The PDK used here is IHP SG13G2 with a modified .lib file: the timing, capacitance and power values were changed, while the .lef, .gds and wire RC files are unchanged. All results below are for the modified .lib, and differ from what the original PDK gives.

File: src/rtl/neuron_mac.sv
// Sequential multiply-accumulate for one neuron: N_TERMS signed x*w products summed
// into a saturating signed accumulator, result held on a valid/ready output.
module neuron_mac #(
    parameter int N_TERMS = 4,
    parameter int DW      = 5,
    parameter int AW      = 12
) (
    input  logic                 clk,
    input  logic                 rst_n,
    input  logic                 start,
    input  logic signed [DW-1:0] x_in,
    input  logic signed [DW-1:0] w_in,
    input  logic                 in_valid,
    output logic                 in_ready,
    output logic signed [AW-1:0] sum_out,
    output logic                 out_valid,
    input  logic                 out_ready,
    output logic                 busy
);
    localparam int CW = $clog2(N_TERMS) + 1;
    localparam logic [CW-1:0] LAST_IDX = CW'(N_TERMS - 1);
    localparam logic signed [AW-1:0] ACC_MAX = {1'b0, {(AW-1){1'b1}}};
    localparam logic signed [AW-1:0] ACC_MIN = {1'b1, {(AW-1){1'b0}}};

    typedef enum logic [1:0] {IDLE, ACC, DONE} state_t;

    state_t                state_q, state_d;
    logic signed [AW-1:0]  acc_q, acc_d;
    logic signed [AW-1:0]  sum_q, sum_d;
    logic [CW-1:0]         count_q, count_d;

    logic signed [2*DW-1:0] prod;
    logic signed [AW:0]     acc_wide;
    logic signed [AW-1:0]   acc_sat;

    // One guard bit above the accumulator: overflow shows up as the top two bits differing.
    always_comb begin
        prod     = x_in * w_in;
        acc_wide = {acc_q[AW-1], acc_q} + {{(AW+1-2*DW){prod[2*DW-1]}}, prod};
        if (acc_wide[AW] != acc_wide[AW-1]) begin
            acc_sat = acc_wide[AW] ? ACC_MIN : ACC_MAX;
        end else begin
            acc_sat = acc_wide[AW-1:0];
        end
    end

    always_comb begin
        state_d = state_q;
        acc_d   = acc_q;
        sum_d   = sum_q;
        count_d = count_q;
        case (state_q)
            IDLE: begin
                if (start) begin
                    acc_d   = '0;
                    count_d = '0;
                    state_d = ACC;
                end
            end
            ACC: begin
                if (in_valid) begin
                    acc_d   = acc_sat;
                    count_d = count_q + 1'b1;
                    if (count_q == LAST_IDX) begin
                        sum_d   = acc_sat;
                        state_d = DONE;
                    end
                end
            end
            DONE: begin
                // A start coinciding with the output handshake skips the IDLE cycle.
                if (out_ready) begin
                    state_d = IDLE;
                    if (start) begin
                        acc_d   = '0;
                        count_d = '0;
                        state_d = ACC;
                    end
                end
            end
            default: state_d = IDLE;
        endcase
    end

    always_ff @(posedge clk or negedge rst_n) begin
        if (!rst_n) begin
            state_q <= IDLE;
            acc_q   <= '0;
            sum_q   <= '0;
            count_q <= '0;
        end else begin
            state_q <= state_d;
            acc_q   <= acc_d;
            sum_q   <= sum_d;
            count_q <= count_d;
        end
    end

    assign in_ready  = (state_q == ACC);
    assign out_valid = (state_q == DONE);
    assign busy      = (state_q != IDLE);
    assign sum_out   = sum_q;

endmodule

File: config.mk
export PLATFORM = ihp-sg13g2
export DESIGN_NAME = neuron_mac
export DESIGN_NICKNAME = d
export VERILOG_FILES = /design/src/rtl/neuron_mac.sv
export SDC_FILE = /design/constraint.sdc
export NUM_CORES = 1
export LEC_CHECK = 0
export BUFFER_PORTS_ARGS = -buffer_cell sg13g2_buf_2
export CORE_MARGIN = 24
export CORE_UTILIZATION = 35
export DETAILED_ROUTE_END_ITERATION = 7
export HOLD_SLACK_MARGIN = 0.12
export LIB_FILES = /design/modified/sg13g2_stdcell_typ_1p20V_25C.lib
export PLACE_DENSITY = 0.63
export SYNTH_ARGS = -nofsm -noshare
export SYNTH_HDL_FRONTEND = slang
export SYNTH_SLANG_ARGS = --single-unit
File: constraint.sdc
create_clock -name clk -period 2 [get_ports clk]
set_input_delay 0.4 -clock clk [delete_from_list [all_inputs] [get_ports clk]]
set_output_delay 0.4 -clock clk [all_outputs]
set_load 0.01 [all_outputs]
File: ihp-sg13g2_excerpts/config.mk
# Some lines of ihp-sg13g2/config.mk
# The design's config.mk overrides what is set with ?=.
export DONT_USE_CELLS += \
sg13g2_lgcp_1 \
sg13g2_sighold \
sg13g2_slgcp_1 \
sg13g2_dfrbp_2
export IO_PLACER_V ?= Metal2
export IO_PLACER_H ?= Metal3
export MIN_ROUTING_LAYER    ?= Metal2
export MAX_ROUTING_LAYER    ?= Metal5
File: ihp-sg13g2_excerpts/tech.lef
# Some lines of ihp-sg13g2/lef/sg13g2_tech.lef
LAYER Metal2
  TYPE ROUTING ;
  DIRECTION VERTICAL ;
  PITCH 0.48 ;
  WIDTH 0.20 ;
END Metal2
LAYER Metal3
  TYPE ROUTING ;
  DIRECTION HORIZONTAL ;
  PITCH 0.42 ;
  WIDTH 0.20 ;
END Metal3
LAYER Metal4
  TYPE ROUTING ;
  DIRECTION VERTICAL ;
  PITCH 0.48 ;
  WIDTH 0.20 ;
END Metal4
LAYER Metal5
  TYPE ROUTING ;
  DIRECTION HORIZONTAL ;
  PITCH 0.42 ;
  WIDTH 0.20 ;
END Metal5
# Some lines of ihp-sg13g2/lef/sg13g2_stdcell.lef
SITE CoreSite
  CLASS CORE ;
  SIZE 0.48 BY 3.78 ;
END CoreSite
File: ihp-sg13g2_excerpts/setRC.tcl
# Some lines of ihp-sg13g2/setRC.tcl
# Resistance in kohm and capacitance in pF, per um of wire. Final timing uses extracted values instead.
set_layer_rc -layer Metal2 -resistance 2.53519E-03 -capacitance 1.69121E-04
set_layer_rc -layer Metal3 -resistance 1.54329E-03 -capacitance 1.82832E-04
set_layer_rc -layer Metal4 -resistance 6.31424E-04 -capacitance 1.66454E-04
set_layer_rc -layer Metal5 -resistance 6.84051E-04 -capacitance 8.57431E-05
set_wire_rc -signal -resistance 2.07259E-03 -capacitance 1.73072E-04
set_wire_rc -clock -resistance 2.48603E-03 -capacitance 1.44812E-04
File: ihp-sg13g2_excerpts/modified/cells.lib
/* modified .lib (not the original values) */
/* An excerpt, not the whole library; the values are the modified ones that the flow read. It holds,
   for a selection of cell families, the type with the most instances after synthesis (run 1). Some
   cells of the worst setup path after synthesis (run 1) are included. Some of that path's arcs have
   their delay table, with only the index points near the path's slews and loads. Of an arc's
   conditions, only those that set its delay on the path are kept. Further tables are examples, with
   their first few index points only. Everything else is left out. */
/* /design/modified/sg13g2_stdcell_typ_1p20V_25C.lib (modified) */
library (sg13g2_stdcell_typ_1p20V_25C) {
  delay_model : table_lookup;
  capacitive_load_unit (1,pf);
  leakage_power_unit : "1pW";
  time_unit : "1ns";
  voltage_unit : "1V";
  input_threshold_pct_fall : 50;
  input_threshold_pct_rise : 50;
  nom_voltage : 1.2;
  output_threshold_pct_fall : 50;
  output_threshold_pct_rise : 50;
  slew_lower_threshold_pct_fall : 20;
  slew_lower_threshold_pct_rise : 20;
  slew_upper_threshold_pct_fall : 80;
  slew_upper_threshold_pct_rise : 80;
  power_lut_template (POWER_7x7ds1) {
    variable_1 : input_transition_time;
    variable_2 : total_output_net_capacitance;
  }
  lu_table_template (TIMING_DELAY_7x7ds1) {
    variable_1 : input_net_transition;
    variable_2 : total_output_net_capacitance;
  }
  power_lut_template (passive_POWER_7x1ds1) {
    variable_1 : input_transition_time;
  }
  cell (sg13g2_a21oi_1) {
    area : 9.072;
    cell_leakage_power : 129.359;
    pin (Y) {
      direction : "output";
      function : "!((A1*A2)+B1)";
    }
    pin (A1) {
      direction : "input";
      capacitance : 0.00274267;
      rise_capacitance : 0.00271719;
      fall_capacitance : 0.00276815;
    }
    pin (A2) {
      direction : "input";
      capacitance : 0.00277504;
      rise_capacitance : 0.0028172;
      fall_capacitance : 0.00273288;
    }
    pin (B1) {
      direction : "input";
      capacitance : 0.00261924;
      rise_capacitance : 0.00268341;
      fall_capacitance : 0.00255509;
    }
  }
  cell (sg13g2_a221oi_1) {
    area : 14.5152;
    pin (Y) {
      direction : "output";
      function : "!((A1*A2)+(B1*B2)+C1)";
      timing () {
        related_pin : "A2";
        timing_sense : negative_unate;
        timing_type : combinational;
        when : "(A1 * B1 * !B2 * !C1)";
        cell_rise (TIMING_DELAY_7x7ds1) {
          index_1 ("0.0186, 0.0966");
          index_2 ("0.001, 0.0234, 0.039");
          values ( \
            "0.096083, 0.257806, 0.368962", \
            "0.120599, 0.28334, 0.394664" \
          );
        }
      }
    }
    pin (A1) {
      direction : "input";
      capacitance : 0.00269956;
      rise_capacitance : 0.00267654;
      fall_capacitance : 0.00272258;
    }
    pin (A2) {
      direction : "input";
      capacitance : 0.00273225;
      rise_capacitance : 0.00277619;
      fall_capacitance : 0.00268831;
    }
    pin (B1) {
      direction : "input";
      capacitance : 0.00266132;
      rise_capacitance : 0.00265375;
      fall_capacitance : 0.00266889;
    }
    pin (B2) {
      direction : "input";
      capacitance : 0.00274874;
      rise_capacitance : 0.00280758;
      fall_capacitance : 0.00268991;
    }
    pin (C1) {
      direction : "input";
      capacitance : 0.00259887;
      rise_capacitance : 0.00266937;
      fall_capacitance : 0.00252837;
    }
  }
  cell (sg13g2_and2_1) {
    area : 9.072;
    cell_leakage_power : 100.455;
    pin (X) {
      direction : "output";
      function : "(A*B)";
      timing () {
        related_pin : "B";
        timing_sense : positive_unate;
        timing_type : combinational;
        cell_fall (TIMING_DELAY_7x7ds1) {
          index_1 ("0.0186, 0.0966");
          index_2 ("0.001, 0.0234");
          values ( \
            "0.0602159, 0.115606", \
            "0.0954186, 0.151917" \
          );
        }
      }
    }
    pin (A) {
      direction : "input";
      capacitance : 0.00216118;
      rise_capacitance : 0.00216271;
      fall_capacitance : 0.00215963;
    }
    pin (B) {
      direction : "input";
      capacitance : 0.0021557;
      rise_capacitance : 0.00220107;
      fall_capacitance : 0.00211033;
    }
  }
  cell (sg13g2_buf_1) {
    area : 7.2576;
    cell_leakage_power : 70.6029;
    pin (X) {
      direction : "output";
      function : "A";
    }
    pin (A) {
      direction : "input";
      capacitance : 0.00172018;
      rise_capacitance : 0.00174247;
      fall_capacitance : 0.00169788;
    }
  }
  cell (sg13g2_buf_2) {
    area : 9.072;
    pin (X) {
      direction : "output";
      function : "A";
      timing () {
        related_pin : "A";
        timing_sense : positive_unate;
        timing_type : combinational;
        cell_rise (TIMING_DELAY_7x7ds1) {
          index_1 ("0.0186, 0.0966, 0.174");
          index_2 ("0.001, 0.0468");
          values ( \
            "0.0347623, 0.0782452", \
            "0.0579752, 0.102128", \
            "0.0729945, 0.118066" \
          );
        }
      }
    }
    pin (A) {
      direction : "input";
      capacitance : 0.00199064;
      rise_capacitance : 0.00202388;
      fall_capacitance : 0.0019574;
    }
  }
  cell (sg13g2_dfrbpq_1) {
    area : 48.9888;
    cell_leakage_power : 454.359;
    pin (Q) {
      direction : "output";
      function : "IQ";
      timing () {
        related_pin : "CLK";
        timing_sense : non_unate;
        timing_type : rising_edge;
        cell_rise (TIMING_DELAY_7x7ds1) {
          index_1 ("0.0186, 0.0966");
          index_2 ("0.001, 0.0234, 0.039");
          values ( \
            "0.161001, 0.228203, 0.272818", \
            "0.199699, 0.267493, 0.312228" \
          );
        }
      }
    }
    pin (CLK) {
      direction : "input";
      capacitance : 0.00310204;
      rise_capacitance : 0.00332567;
      fall_capacitance : 0.00284114;
      internal_power () {
        rise_power (passive_POWER_7x1ds1) {
          index_1 ("0.0186, 0.0966");
          values ( \
            "0.0167911, 0.016204" \
          );
        }
      }
    }
    pin (D) {
      direction : "input";
      capacitance : 0.00158997;
      rise_capacitance : 0.00157867;
      fall_capacitance : 0.00160129;
    }
    pin (RESET_B) {
      direction : "input";
      capacitance : 0.00569706;
      rise_capacitance : 0.00570818;
      fall_capacitance : 0.00568779;
    }
    ff (IQ,IQN) {
      clear : "RESET_B'";
      clocked_on : "CLK";
      next_state : "D";
    }
  }
  cell (sg13g2_inv_1) {
    area : 5.4432;
    cell_leakage_power : 52.2927;
    pin (Y) {
      direction : "output";
      function : "!(A)";
      timing () {
        related_pin : "A";
        timing_sense : negative_unate;
        timing_type : combinational;
        cell_rise (TIMING_DELAY_7x7ds1) {
          index_1 ("0.0186, 0.0966, 0.174");
          index_2 ("0.001, 0.0234");
          values ( \
            "0.0131614, 0.054334", \
            "0.0254934, 0.0815226", \
            "0.031654, 0.103059" \
          );
        }
      }
    }
    pin (A) {
      direction : "input";
      capacitance : 0.00298215;
      rise_capacitance : 0.00303597;
      fall_capacitance : 0.00292834;
    }
  }
  cell (sg13g2_mux2_1) {
    area : 18.144;
    cell_leakage_power : 288.217;
    pin (X) {
      direction : "output";
      function : "(!S*A0)+(S*A1)";
    }
    pin (A0) {
      direction : "input";
      capacitance : 0.00308641;
      rise_capacitance : 0.00313354;
      fall_capacitance : 0.00303927;
    }
    pin (A1) {
      direction : "input";
      capacitance : 0.00320192;
      rise_capacitance : 0.00324886;
      fall_capacitance : 0.00315498;
    }
    pin (S) {
      direction : "input";
      capacitance : 0.00560584;
      rise_capacitance : 0.00565721;
      fall_capacitance : 0.00555447;
    }
  }
  cell (sg13g2_mux2_2) {
    area : 19.9584;
    pin (X) {
      direction : "output";
      function : "(!S*A0)+(S*A1)";
      timing () {
        related_pin : "S";
        timing_sense : negative_unate;
        timing_type : combinational;
        when : "(A0 * !A1)";
        cell_fall (TIMING_DELAY_7x7ds1) {
          index_1 ("0.0186, 0.0966, 0.174");
          index_2 ("0.001, 0.0468, 0.078");
          values ( \
            "0.127968, 0.190843, 0.221272", \
            "0.154654, 0.21773, 0.248002", \
            "0.171699, 0.234621, 0.265026" \
          );
        }
      }
    }
    pin (A0) {
      direction : "input";
      capacitance : 0.00307701;
      rise_capacitance : 0.00312082;
      fall_capacitance : 0.00303319;
    }
    pin (A1) {
      direction : "input";
      capacitance : 0.00319155;
      rise_capacitance : 0.00323552;
      fall_capacitance : 0.00314758;
    }
    pin (S) {
      direction : "input";
      capacitance : 0.00559682;
      rise_capacitance : 0.00564835;
      fall_capacitance : 0.00554528;
    }
  }
  cell (sg13g2_nand2_1) {
    area : 7.2576;
    cell_leakage_power : 53.6221;
    pin (Y) {
      direction : "output";
      function : "!(A*B)";
      timing () {
        related_pin : "A";
        timing_sense : negative_unate;
        timing_type : combinational;
        cell_fall (TIMING_DELAY_7x7ds1) {
          index_1 ("0.0186, 0.0966, 0.174");
          index_2 ("0.001, 0.0234, 0.039");
          values ( \
            "0.0244209, 0.100555, 0.152185", \
            "0.0428743, 0.134135, 0.186443", \
            "0.0532759, 0.16297, 0.218854" \
          );
        }
      }
      internal_power () {
        related_pin : "B";
        rise_power (POWER_7x7ds1) {
          index_1 ("0.0186, 0.0966");
          index_2 ("0.001, 0.0234");
          values ( \
            "0.00153452, 0.00165058", \
            "0.00141451, 0.0015435" \
          );
        }
      }
    }
    pin (A) {
      direction : "input";
      capacitance : 0.00239532;
      rise_capacitance : 0.00242994;
      fall_capacitance : 0.0023607;
    }
    pin (B) {
      direction : "input";
      capacitance : 0.00247184;
      rise_capacitance : 0.0025697;
      fall_capacitance : 0.00237397;
    }
  }
  cell (sg13g2_nor2_1) {
    area : 7.2576;
    cell_leakage_power : 62.1926;
    pin (Y) {
      direction : "output";
      function : "!(A+B)";
    }
    pin (A) {
      direction : "input";
      capacitance : 0.00261498;
      rise_capacitance : 0.00259047;
      fall_capacitance : 0.00263949;
    }
    pin (B) {
      direction : "input";
      capacitance : 0.00251039;
      rise_capacitance : 0.00257378;
      fall_capacitance : 0.00244699;
    }
  }
  cell (sg13g2_nor4_2) {
    area : 21.7728;
    pin (Y) {
      direction : "output";
      function : "!(A+B+C+D)";
      timing () {
        related_pin : "B";
        timing_sense : negative_unate;
        timing_type : combinational;
        cell_fall (TIMING_DELAY_7x7ds1) {
          index_1 ("0.0186, 0.0966, 0.174");
          index_2 ("0.001, 0.0468");
          values ( \
            "0.0182253, 0.0532694", \
            "0.038562, 0.0836384", \
            "0.0506867, 0.107314" \
          );
        }
      }
    }
    pin (A) {
      direction : "input";
      capacitance : 0.00495264;
      rise_capacitance : 0.00489542;
      fall_capacitance : 0.00500984;
    }
    pin (B) {
      direction : "input";
      capacitance : 0.00491676;
      rise_capacitance : 0.00490184;
      fall_capacitance : 0.00493167;
    }
    pin (C) {
      direction : "input";
      capacitance : 0.00487797;
      rise_capacitance : 0.00490213;
      fall_capacitance : 0.00485381;
    }
    pin (D) {
      direction : "input";
      capacitance : 0.00475921;
      rise_capacitance : 0.00491806;
      fall_capacitance : 0.00460036;
    }
  }
  cell (sg13g2_o21ai_1) {
    area : 9.072;
    cell_leakage_power : 144.37;
    pin (Y) {
      direction : "output";
      function : "!((A1+A2)*B1)";
      timing () {
        related_pin : "A2";
        timing_sense : negative_unate;
        timing_type : combinational;
        cell_rise (TIMING_DELAY_7x7ds1) {
          index_1 ("0.0186, 0.0966");
          index_2 ("0.001, 0.0234");
          values ( \
            "0.0485416, 0.179582", \
            "0.0729548, 0.209153" \
          );
        }
      }
      internal_power () {
        related_pin : "B1";
        rise_power (POWER_7x7ds1) {
          index_1 ("0.0186, 0.0966, 0.174");
          index_2 ("0.001, 0.0234");
          values ( \
            "0.00170888, 0.00222709", \
            "0.00155412, 0.00198893", \
            "0.00170374, 0.00184296" \
          );
        }
      }
    }
    pin (A1) {
      direction : "input";
      capacitance : 0.00350641;
      rise_capacitance : 0.00360275;
      fall_capacitance : 0.00341008;
    }
    pin (A2) {
      direction : "input";
      capacitance : 0.00347422;
      rise_capacitance : 0.00366864;
      fall_capacitance : 0.00327981;
    }
    pin (B1) {
      direction : "input";
      capacitance : 0.00333802;
      rise_capacitance : 0.0034316;
      fall_capacitance : 0.00324443;
    }
  }
  cell (sg13g2_or2_1) {
    area : 9.072;
    cell_leakage_power : 133.278;
    pin (X) {
      direction : "output";
      function : "(A+B)";
      timing () {
        related_pin : "A";
        timing_sense : positive_unate;
        timing_type : combinational;
        cell_rise (TIMING_DELAY_7x7ds1) {
          index_1 ("0.0186, 0.0966");
          index_2 ("0.001, 0.0234");
          values ( \
            "0.0360747, 0.0782982", \
            "0.0598595, 0.102418" \
          );
        }
      }
    }
    pin (A) {
      direction : "input";
      capacitance : 0.00219719;
      rise_capacitance : 0.00218878;
      fall_capacitance : 0.00220559;
    }
    pin (B) {
      direction : "input";
      capacitance : 0.00204444;
      rise_capacitance : 0.00209057;
      fall_capacitance : 0.00199829;
    }
  }
  cell (sg13g2_xnor2_1) {
    area : 14.5152;
    cell_leakage_power : 253.197;
    pin (Y) {
      direction : "output";
      function : "!(A^B)";
      timing () {
        related_pin : "B";
        timing_sense : non_unate;
        timing_type : combinational;
        cell_rise (TIMING_DELAY_7x7ds1) {
          index_1 ("0.0186, 0.0966, 0.174");
          index_2 ("0.0234, 0.039");
          values ( \
            "0.13696, 0.205377", \
            "0.164329, 0.232967", \
            "0.190378, 0.259752" \
          );
        }
      }
    }
    pin (A) {
      direction : "input";
      capacitance : 0.00567801;
      rise_capacitance : 0.00571153;
      fall_capacitance : 0.00564449;
    }
    pin (B) {
      direction : "input";
      capacitance : 0.00513919;
      rise_capacitance : 0.00516071;
      fall_capacitance : 0.00511768;
    }
  }
}
The following results are with the modified .lib, not the original.
---- Use of the excerpt's cells after synthesis (run 1) ----
cells by type
  cell type                      count  area (um^2)
  nand2_1                        79     573.4
  o21ai_1                        60     544.3
  nor2_1                         36     261.3
  xnor2_1                        34     493.5
  a21oi_1                        34     308.4
  buf_1                          31     225.0
  dfrbpq_1                       29     1420.7
  and2_1                         20     181.4
  inv_1                          18     98.0
  a221oi_1                       12     174.2
  buf_2                          12     108.9
  mux2_1                         10     181.4
  or2_1                          8      72.6
  nor4_2                         3      65.3
  mux2_2                         2      39.9
  types not in the excerpt (22)  178    2017.2
  all cells                      566    6765.4

---- Cell delays on the worst setup path before layout (run 1) ----
No wires, ideal clock.
start of the path
  path kind ............................... input port to flip-flop
  arrival at the input port ............... 0.4000 ns
arc by arc
  cell type  pins      transitions   slew at the input (ns)  output load (pF)  cell delay (ns)  output arrival (ns)
  buf_2      A to X    rise to rise  0.0000                  0.0143            0.0418           0.4418
  nand2_1    A to Y    rise to fall  0.0249                  0.0104            0.0585           0.5003
  xnor2_1    A to Y    fall to rise  0.0574                  0.0103            0.0942           0.5945
  xnor2_1    B to Y    rise to rise  0.0885                  0.0268            0.1765           0.7710
  mux2_1     S to X    rise to fall  0.1888                  0.0061            0.1689           0.9399
  and2_1     B to X    fall to fall  0.0356                  0.0033            0.0736           1.0135
  o21ai_1    A2 to Y   fall to rise  0.0223                  0.0073            0.0868           1.1003
  and3_1     B to X    rise to rise  0.0916                  0.0020            0.1287           1.2290
  buf_2      A to X    rise to rise  0.0288                  0.0135            0.0497           1.2787
  mux2_2     S to X    rise to fall  0.0245                  0.0104            0.1429           1.4216
  nor4_1     A to Y    fall to rise  0.0383                  0.0049            0.1080           1.5296
  nor4_2     B to Y    rise to fall  0.0941                  0.0072            0.0440           1.5736
  nor3_2     C to Y    fall to rise  0.0276                  0.0169            0.0775           1.6510
  o21ai_1    A2 to Y   rise to fall  0.0911                  0.0147            0.1042           1.7552
  buf_8      A to X    fall to fall  0.0873                  0.0422            0.0685           1.8237
  a221oi_1   A2 to Y   fall to rise  0.0207                  0.0019            0.1031           1.9268
  nand2b_1   A_N to Y  rise to rise  0.0762                  0.0016            0.0635           1.9904
at the end point
  data arrival time ....................... 1.9904 ns
  required time ........................... 1.8797 ns
  path slack .............................. -0.1106 ns

The following results are with the modified .lib, not the original.
==> metrics.txt, run 1 <==
peak supply drop 14.08 mV; most area-consuming cells after synthesis dfrbpq_1 21%, nand2_1 8.5%, o21ai_1 8.0%; minimum period implied by the final worst setup slack 2.009 ns; FILL cells 1,223; full die area 34,980 sq um; final number of hold-violating endpoints 0; clock insertion delay at the later pin of the skew report 0.09 ns; Core Footprint 18,880 sq um; share of cells above drive strength 1 0.1583; critical path class in -> reg; Bufs on Longest Clock Path 2; Gate Count Post-Synth 566; most common cell after layout, fill and taps aside buf_1; overflow left after global routing 0; failing checks negative setup slack; slew at the pin closest to its max-slew limit 0.2224 ns; Metal4 Usage GRT 0.002475; RePlAce Congestion 0.4871; number of antenna violations at the first check in global routing 0; dominant register cell in the synthesized netlist dfrbpq_1; number of global-route vias before repair 4,212; library cell contributing the largest single delay on the critical path and3_1; worst clock skew 0.0006992 ns; clock transition at the register clock pins on the worst setup and hold paths after CTS 0.01 ns; CTS H-Tree Depth 3; setup violators final 1; share of the clock period used by the worst path after layout 1.004; clk sinks 29; pwr dens 629.4 nW/um^2; Relative slew margins 0.9113; number of max-cap violations 0; Ports 30; vias per inst 6.083; post-synthesis cell type with the largest combined area dfrbpq_1; wire length of the first global-routing pass 25,190 um; GRT busiest layer Metal2; Required @ worst endpoint 1.96 ns; Via Count 4,459; P&R area growth vs syn 23.44%; net count after synthesis 581; pins over their fanout limit 0; number of library cell types mapped by synthesis 37; cell chain of the critical path buf_16 -> buf_1 -> nor2b_2 -> buf_1 -> a221oi_1 -> and3_1 -> buf_1 -> nor4_2 -> nor4_2 -> xnor2_1 -> xor2_1 -> a221oi_1 -> buf_2 -> nor4_2 -> nor4_2 -> nor3_2 -> o21ai_1 -> buf_2 -> buf_2 -> mux2_1 -> o21ai_1; classification of the worst-slack hold path reg -> reg; delay of the slowest cell on the worst path 0.16 ns; cell leakage power 612.0 nW; buffer cell driving the clock tree root buf_8; crit end category register; Taps Inserted 0; Routed WL 15,800 um; wire per inst 21.56 um; Metal3 Use GR 0.08344; share of Yosys cell area claimed by the top area cell type 0.2100; sort of element at the start of the critical path input pin; largest fanout on the critical path 6; Mean Syn Cell Area 11.95 sq um; synth warn 1; overall routing resource usage 0.06020; TritonCTS clock tree built; Iteration-0 DRC Markers 311; run status finished with violations; unrepaired setup endpoints after global routing true; effective utilization at floorplan 0.3584; post-detailed-placement half-perimeter wirelength 12,600 um; Max Fclk 0.4979 GHz; standard-cell rows 36; fin nets 747; iteration count of the initial detailed-routing pass 4; Critical Path Most Common Cell nor4_2; filler-free cell count of the finished design 733; Arr. time, crit path 1.97 ns; GR Metal2 Demand/Resource 0.1647; final core utilization 0.4424; number of cells after detailed placement 681; y dimension of the die 187.0 um; number of remaining DRC errors 0; pin count of the biggest net entering global routing 9; commonest non-fill, non-tap cells in the layout 135 x buf_1, 74 x nand2_1, 61 x buf_2; Hold Buf Count CTS 0; DRT antenna net count 0; worst-case setup margin in the final layout -0.008510 ns; register area share after synthesis 0.2100; horizontal die dimension 187.0 um; #FFs+latches synth 29; Cell Area, Synth 6766 sq um; total clock buffers created by CTS 9; port buffer count 29; Slew Viols, Final 0; total inserted antenna cells 0
final cells by class:
class                           instances  area, sq um  area share
Clock buffer                            9        212.3     0.02542
Clock inverter                          3        16.33    0.001955
Inverter                               18        97.98     0.01173
Multi-Input combinational cell        470         4879      0.5842
Sequential cell                        29         1421      0.1701
Timing Repair Buffer                  204         1725      0.2066
metrics by stage:
stage / setup TNS (ns) / power (mW) / setup slack [ns] / hold slack (ns) / area (sq um)
6_report: -0.008510 / 5.257 / -0.008510 / 0.2675 / 8352
5_1_grt: -2.130 / 5.606 / -0.1300 / 0.2844 / 8352
4_1_cts: 0 / 4.938 / 0.0005409 / 0.2684 / 7842
3_5_place_dp: -2.355 / 4.320 / -0.1452 / 0.2635 / 7597
3_3_place_gp: -0.6037 / 4.246 / -0.07095 / 0.2639 / 7597
2_1_floorplan: -0.3441 / 3.576 / -0.07065 / 0.2542 / 6809
sequential cells by signal, summed over array words and instances (netlist names):
register and flops:
state_q 2, acc_q 12, count_q 3, sum_out 12
cells by family after synthesis:
kind of cell              Yosys count  share of synthesized area
xor gates and xnor gates           50                     0.1073
buffers and inverters              67                    0.08394
DFF                                29                     0.2100
and+or+nand+nor                   268                     0.3521
muxes                              12                    0.03272
AOI/OAI and AO/OA                 140                     0.2139
worst paths after layout:
path / start / to / slack (ns) / cells after the start
max: w_in[4] / acc_q[10] / -0.009 / 21
min: sum_out[2] / sum_out[2] / 0.27 / 2
max reg2reg: acc_q[5] / acc_q[10] / 0.12 / 18
min reg2reg: sum_out[2] / sum_out[2] / 0.27 / 2
max in group asynchronous: rst_n / sum_out[10] / 1.19 / 3
min in group asynchronous: rst_n / state_q[0] / 0.46 / 1
report_power, final:
group          switching (mW)  internal [mW]  total, mW
Combinational            1.37           1.41       2.78
Sequential              0.141           1.75       1.89
Clock                   0.161          0.428      0.589
synthesized netlist by cell type (12+ instances only):
master / count
and2_1: 20
buf_1: 31
a21o_1: 16
a221oi_1: 12
nand3_1: 45
a21oi_1: 34
nand2_1: 79
buf_2: 12
xor2_1: 16
nor2_1: 36
a22oi_1: 12
dfrbpq_1: 29
xnor2_1: 34
inv_1: 18
nand2b_1: 14
o21ai_1: 60
critical path, delay by kind of cell:
family                    cells  cell delay [ns]
AOI/OAI and AO/OA             4             0.40
muxes                         1             0.13
and+or+nand+nor               7             0.50
xor gates and xnor gates      2             0.15
buffers and inverters         7             0.39
repair_timing:
action                     in CTS  in global routing
setup endpoints to repair      12                 24
resized for setup               1                 39
setup buffers                   2                 38
pin swaps                       1                 64
per-layer routing:
metal   part of all wire  wire, um
Metal2              0.57      8948
Metal3              0.39      6132
Metal4             0.046       721
Metal5                 0         0
Note: power is estimated with default switching activity, not from simulation.
==> run 2: changes to the inputs <==
SKIP_CTS_REPAIR_TIMING = 1   (was not set)
The following results are with the modified .lib, not the original.
==> run 2 against run 1 <==
Compared with the run above: the run now ends clean; clock-buffer cell count unchanged; maximum frequency is 1.4% higher; clock skew about the same; global-route usage hardly changed; largest cell class unchanged; sequential share of layout area decreased by 0.50 points; cell area up 3.0%; critical endpoint is now acc_q[2]; power rose by 0.83%; clock power about the same; register-to-register slack worse by 0.02 ns; core utilization rose by 1.3 points.
==> metrics.txt, run 2 (synthesized netlist as in run 1, its figures left out) <==
Routed WL 16,160 um (was 15,800 um); share of total power consumed by net switching 0.3186 (was 0.3184); total inserted antenna cells 0 (unchanged); GRT busiest layer Metal2 (unchanged); effective utilization at floorplan 0.3584 (unchanged); internal portion of total power 3.611 mW (was 3.582 mW); Required @ worst endpoint 1.95 ns (was 1.96 ns); commonest non-fill, non-tap cells in the layout 138 x buf_1, 71 x nand2_1, 64 x buf_2 (was 135 x buf_1, 74 x nand2_1, 61 x buf_2); slew at the pin closest to its max-slew limit 0.2264 ns (was 0.2224 ns); Bufs on Longest Clock Path 2 (unchanged); wire per inst 21.66 um (was 21.56 um); delay of the slowest cell on the worst path 0.16 ns (about the same); standard-cell rows 36 (unchanged); P&R area growth vs syn 27.14% (was 23.44%); post-route cell area 8602 sq um (was 8352 sq um); total clock buffers created by CTS 9 (unchanged); Arr. time, crit path 1.93 ns (was 1.97 ns); Metal3 Use GR 0.08344 (unchanged); post-detailed-placement half-perimeter wirelength 12,600 um (unchanged); power spent charging and discharging nets 1.689 mW (was 1.674 mW); share of cells above drive strength 1 0.1796 (was 0.1583); Slew Viols, Final 0 (unchanged); sum of negative setup slack 0 ns (was -0.008510 ns); Via Count 4,540 (was 4,459); GR Metal2 Demand/Resource 0.1641 (was 0.1647); sort of element at the start of the critical path input pin (unchanged); Iteration-0 DRC Markers 310 (was 311); filler-free cell count of the finished design 746 (was 733); run status finished, final reports clean (was finished with violations); sequential cell area 1421 sq um (unchanged); buffer cell driving the clock tree root buf_8 (unchanged); multi-input combinational cell area 4921 sq um (was 4879 sq um); Relative slew margins 0.9097 (was 0.9113); CTS H-Tree Depth 3 (unchanged); y dimension of the die 187.0 um (unchanged); clock transition at the register clock pins on the worst setup and hold paths after CTS 0.01 ns (about the same); Ports 30 (unchanged); worst clock skew 0.0003637 ns (was 0.0006992 ns); peak supply drop 9.689 mV (was 14.08 mV); pins over their fanout limit 0 (unchanged); port buffer count 29 (unchanged); share of total power in the clock network 0.111 (was 0.112); pwr dens 616.2 nW/um^2 (was 629.4 nW/um^2); setup violators final 0 (was 1); Max Fclk 0.5050 GHz (was 0.4979 GHz); TritonCTS clock tree built (unchanged); classification of the worst-slack hold path reg -> reg (unchanged); share of the clock period used by the worst path after layout 0.9902 (was 1.004); RePlAce Congestion 0.4871 (unchanged); minimum period implied by the final worst setup slack 1.980 ns (was 2.009 ns); Taps Inserted 0 (unchanged); worst-case setup margin in the final layout 0.01960 ns (was -0.008510 ns); fin nets 760 (was 747); cell leakage power 603.6 nW (was 612.0 nW); share of power burned in registers 0.356 (was 0.359); power share of the combinational group 0.533 (was 0.529); unrepaired setup endpoints after global routing true (unchanged); DRT antenna net count 0 (unchanged); library cell contributing the largest single delay on the critical path and3_1 (unchanged); iteration count of the initial detailed-routing pass 4 (unchanged); number of global-route vias before repair 4,204 (was 4,212); full die area 34,980 sq um (unchanged); number of antenna violations at the first check in global routing 0 (unchanged); overflow left after global routing 0 (unchanged); critical path class in -> reg (unchanged); cell chain of the critical path buf_16 -> buf_8 -> nor2b_2 -> buf_2 -> a221oi_1 -> and3_1 -> buf_1 -> nor4_2 -> nor4_2 -> xnor2_1 -> xor2_1 -> a221oi_1 -> buf_2 -> nor4_2 -> nor4_2 -> nor3_2 -> buf_2 -> o21ai_1 -> buf_2 -> nand2_2 -> buf_1 -> o21ai_1 (was buf_16 -> buf_1 -> nor2b_2 -> buf_1 -> a221oi_1 -> and3_1 -> buf_1 -> nor4_2 -> nor4_2 -> xnor2_1 -> xor2_1 -> a221oi_1 -> buf_2 -> nor4_2 -> nor4_2 -> nor3_2 -> o21ai_1 -> buf_2 -> buf_2 -> mux2_1 -> o21ai_1); overall routing resource usage 0.06008 (was 0.06020); final number of hold-violating endpoints 0 (unchanged); FILL cells 1,193 (was 1,223); worst-case setup slack after placement -0.1452 ns (unchanged); Metal4 Usage GRT 0.002475 (unchanged); wire length of the first global-routing pass 25,140 um (was 25,190 um); clock insertion delay at the later pin of the skew report 0.09 ns (about the same); Core Footprint 18,880 sq um (unchanged); largest fanout on the critical path 6 (unchanged); clk sinks 29 (unchanged); number of max-cap violations 0 (unchanged); most common cell after layout, fill and taps aside buf_1 (unchanged); vias per inst 6.086 (was 6.083); post-placement cell area 7597 sq um (unchanged); number of cells after detailed placement 681 (unchanged); crit end category register (unchanged); Buf+Inv Stages, Crit Path 8 (was 7); horizontal die dimension 187.0 um (unchanged); number of remaining DRC errors 0 (unchanged); pin count of the biggest net entering global routing 9 (unchanged); cell family with most CP delay simple AND/OR/NAND/NOR gates (unchanged)
-- run 2: routing by layer --
layer / part of all wire / routed length (um)
Metal2: 0.56 / 8974
Metal4: 0.062 / 998
Metal3: 0.38 / 6178
Metal5: 0.00037 / 6
-- run 2: tightest hold or removal path, stage by stage, from the launching register on --
cell      delay, ns
dfrbpq_1       0.17
nand2_1        0.03
o21ai_1        0.03
-- run 2: final timing paths --
path	start	endpoint	slack [ns]	cells after the start
worst min-delay path	sum_out[4]	sum_out[4]	0.27	2
worst max register to register	acc_q[5]	acc_q[2]	0.10	19
worst max-delay path	w_in[4]	acc_q[2]	0.02	22
max in group asynchronous	rst_n	acc_q[8]	1.20	3
worst min register to register	sum_out[4]	sum_out[4]	0.27	2
min in group asynchronous	rst_n	state_q[0]	0.46	1
-- run 2: per-stage QoR --
| step | hold WS (ns) | util | total power [mW] |
|---|---|---|---|
| floorplan | 0.2542 | - | 3.576 |
| global placement | 0.2639 | 0.4024 | 4.246 |
| detailed placement | 0.2635 | 0.4024 | 4.320 |
| CTS | 0.2684 | 0.4146 | 4.932 |
| global route | 0.2844 | 0.4557 | 5.652 |
| finish | 0.2667 | 0.4557 | 5.300 |
-- run 2: layout make-up --
type                    instances  share of cell area
repair buffers                217              0.2248
clock buffers                   9             0.02468
inverters                      18             0.01139
flip-flops and latches         29              0.1652
multi-input cells             470              0.5720
clock inverters                 3            0.001898
-- run 2: power groups by stage --
stage               clock [mW]  sequential, mW  combinational [mW]
global placement             0            1.89                2.36
global route             0.624            1.91                3.11
CTS                      0.599            1.89                2.44
floorplan                    0            1.83                1.75
finish                   0.589            1.89                2.82
detailed placement           0            1.90                2.42
==> run 3: changes to the inputs <==
SETUP_SLACK_MARGIN = 0.1   (was not set)
The following results are with the modified .lib, not the original.
==> run 3 against run 2 <==
Compared with the run above: largest power group unchanged; critical path depth down 2; final cell count fell by 4.2%; worst hold slack about the same; sequential cell count stayed put; power shrank 3.9%; cell area is 4.3% lower.
==> metrics.txt, run 3 (synthesized netlist as in run 1, its figures left out) <==
standard-cell rows 36 (unchanged); total clock buffers created by CTS 9 (unchanged); classification of the worst-slack hold path reg -> reg (unchanged); Ports 30 (unchanged); unrepaired setup endpoints after global routing true (unchanged); wire length of the first global-routing pass 24,310 um (was 25,140 um); pwr dens 618.5 nW/um^2 (was 616.2 nW/um^2); sum of negative setup slack 0 ns (unchanged); Slew Viols, Final 0 (unchanged); worst reg2reg setup slack 0.17 ns (was 0.10 ns); Core Footprint 18,880 sq um (unchanged); FILL cells 1,212 (was 1,193); Relative slew margins 0.9112 (was 0.9097); post-detailed-placement half-perimeter wirelength 12,170 um (was 12,600 um); buffer cell driving the clock tree root buf_8 (unchanged); Max Fclk 0.5113 GHz (was 0.5050 GHz); sum of internal, switching and leakage power 5.092 mW (was 5.300 mW); RePlAce Congestion 0.4870 (was 0.4871); share of cells above drive strength 1 0.1441 (was 0.1796); final number of hold-violating endpoints 0 (unchanged); overall routing resource usage 0.05769 (was 0.06008); port buffer count 29 (unchanged); Required @ worst endpoint 1.97 ns (was 1.95 ns); iteration count of the initial detailed-routing pass 5 (was 4); CTS H-Tree Depth 3 (unchanged); peak supply drop 33.50 mV (was 9.689 mV); Iteration-0 DRC Markers 269 (was 310); wire per inst 21.04 um (was 21.66 um); clock insertion delay at the later pin of the skew report 0.09 ns (about the same); total inserted antenna cells 0 (unchanged); effective utilization at floorplan 0.3584 (unchanged); share of the clock period used by the worst path after layout 0.9779 (was 0.9902); overflow left after global routing 0 (unchanged); run status finished, final reports clean (unchanged); P&R area growth vs syn 21.69% (was 27.14%); commonest non-fill, non-tap cells in the layout 131 x buf_1, 75 x nand2_1, 60 x o21ai_1 (was 138 x buf_1, 71 x nand2_1, 64 x buf_2); TritonCTS clock tree built (unchanged); Via Count 4,354 (was 4,540); largest fanout on the critical path 5 (was 6); number of antenna violations at the first check in global routing 0 (unchanged); sort of element at the start of the critical path input pin (unchanged); critical path class in -> reg (unchanged); Routed WL 15,040 um (was 16,160 um); slew at the pin closest to its max-slew limit 0.2225 ns (was 0.2264 ns); number of max-cap violations 0 (unchanged); Taps Inserted 0 (unchanged); cell leakage power 622.7 nW (was 603.6 nW); clk sinks 29 (unchanged); pin count of the biggest net entering global routing 9 (unchanged); post-route cell area 8234 sq um (was 8602 sq um); number of remaining DRC errors 0 (unchanged); full die area 34,980 sq um (unchanged); most common cell after layout, fill and taps aside buf_1 (unchanged); pins over their fanout limit 0 (unchanged); DRT antenna net count 0 (unchanged); crit end category register (unchanged); hold_ws 0.2664 ns (was 0.2667 ns); clock transition at the register clock pins on the worst setup and hold paths after CTS 0.01 ns (about the same); Bufs on Longest Clock Path 2 (unchanged); vias per inst 6.090 (was 6.086); Arr. time, crit path 1.93 ns (about the same); worst clock skew 0.002208 ns (was 0.0003637 ns); minimum period implied by the final worst setup slack 1.956 ns (was 1.980 ns); fin nets 729 (was 760); number of global-route vias before repair 4,188 (was 4,204); y dimension of the die 187.0 um (unchanged); horizontal die dimension 187.0 um (unchanged); post-placement cell area 7446 sq um (was 7597 sq um); setup violators final 0 (unchanged)
-- run 3: final timing paths --
path	start	end	depth (start not counted)
setup / recovery	w_in[4]	sum_out[11]	20
hold / removal	sum_out[5]	sum_out[5]	2
setup reg to reg	acc_q[5]	sum_out[10]	16
hold reg to reg	sum_out[5]	sum_out[5]	2
max in group asynchronous	rst_n	acc_q[0]	3
min in group asynchronous	rst_n	acc_q[7]	1
-- run 3: layout make-up --
| cell class | count | area (sq um) | area share |
|---|---|---|---|
| Clock buffer | 9 | 212.3 | 0.02578 |
| Clock inverter | 3 | 16.33 | 0.001983 |
| Inverter | 18 | 97.98 | 0.01190 |
| Multi-Input combinational cell | 470 | 4883 | 0.5930 |
| Sequential cell | 29 | 1421 | 0.1725 |
| Timing Repair Buffer | 186 | 1604 | 0.1948 |
-- run 3: power breakdown --
group / internal [mW] / switching [mW]
Combinational: 1.30 / 1.32
Clock: 0.427 / 0.155
Sequential: 1.75 / 0.146
Total: 3.47 / 1.62
-- run 3: metal layers --
metal | part of all wire | track usage | up-vias | wire (um)
Metal5 | 0 | 0 | - | 0
Metal2 | 0.54 | 0.1486 | 1951 | 8050
Metal3 | 0.43 | 0.08888 | 124 | 6418
Metal4 | 0.038 | 0 | 0 | 573
Metal1 | - | - | 2279 | -
-- run 3: through the flow --
stage	utilization	setup slack [ns]	cells
2_1_floorplan	-	-0.07047	566
3_3_place_gp	0.3945	-0.06627	662
3_5_place_dp	0.3945	-0.09165	662
4_1_cts	0.4066	0.0008917	674
5_1_grt	0.4362	-0.07612	715
6_report	0.4362	0.04424	715
-- run 3: critical path, stage by stage --
cell and delay, ns:
buf_16 0.03, nor2b_2 0.06, xnor2_1 0.09, xnor2_1 0.08, buf_2 0.06, buf_1 0.05, mux2_1 0.13, and2_1 0.08
o21ai_1 0.08, and3_1 0.15, buf_2 0.05, mux2_2 0.15, nand2_2 0.03, a22oi_1 0.06, nor3_2 0.08, o21ai_1 0.07
buf_2 0.06, buf_1 0.04, a221oi_1 0.10, nand2b_1 0.07
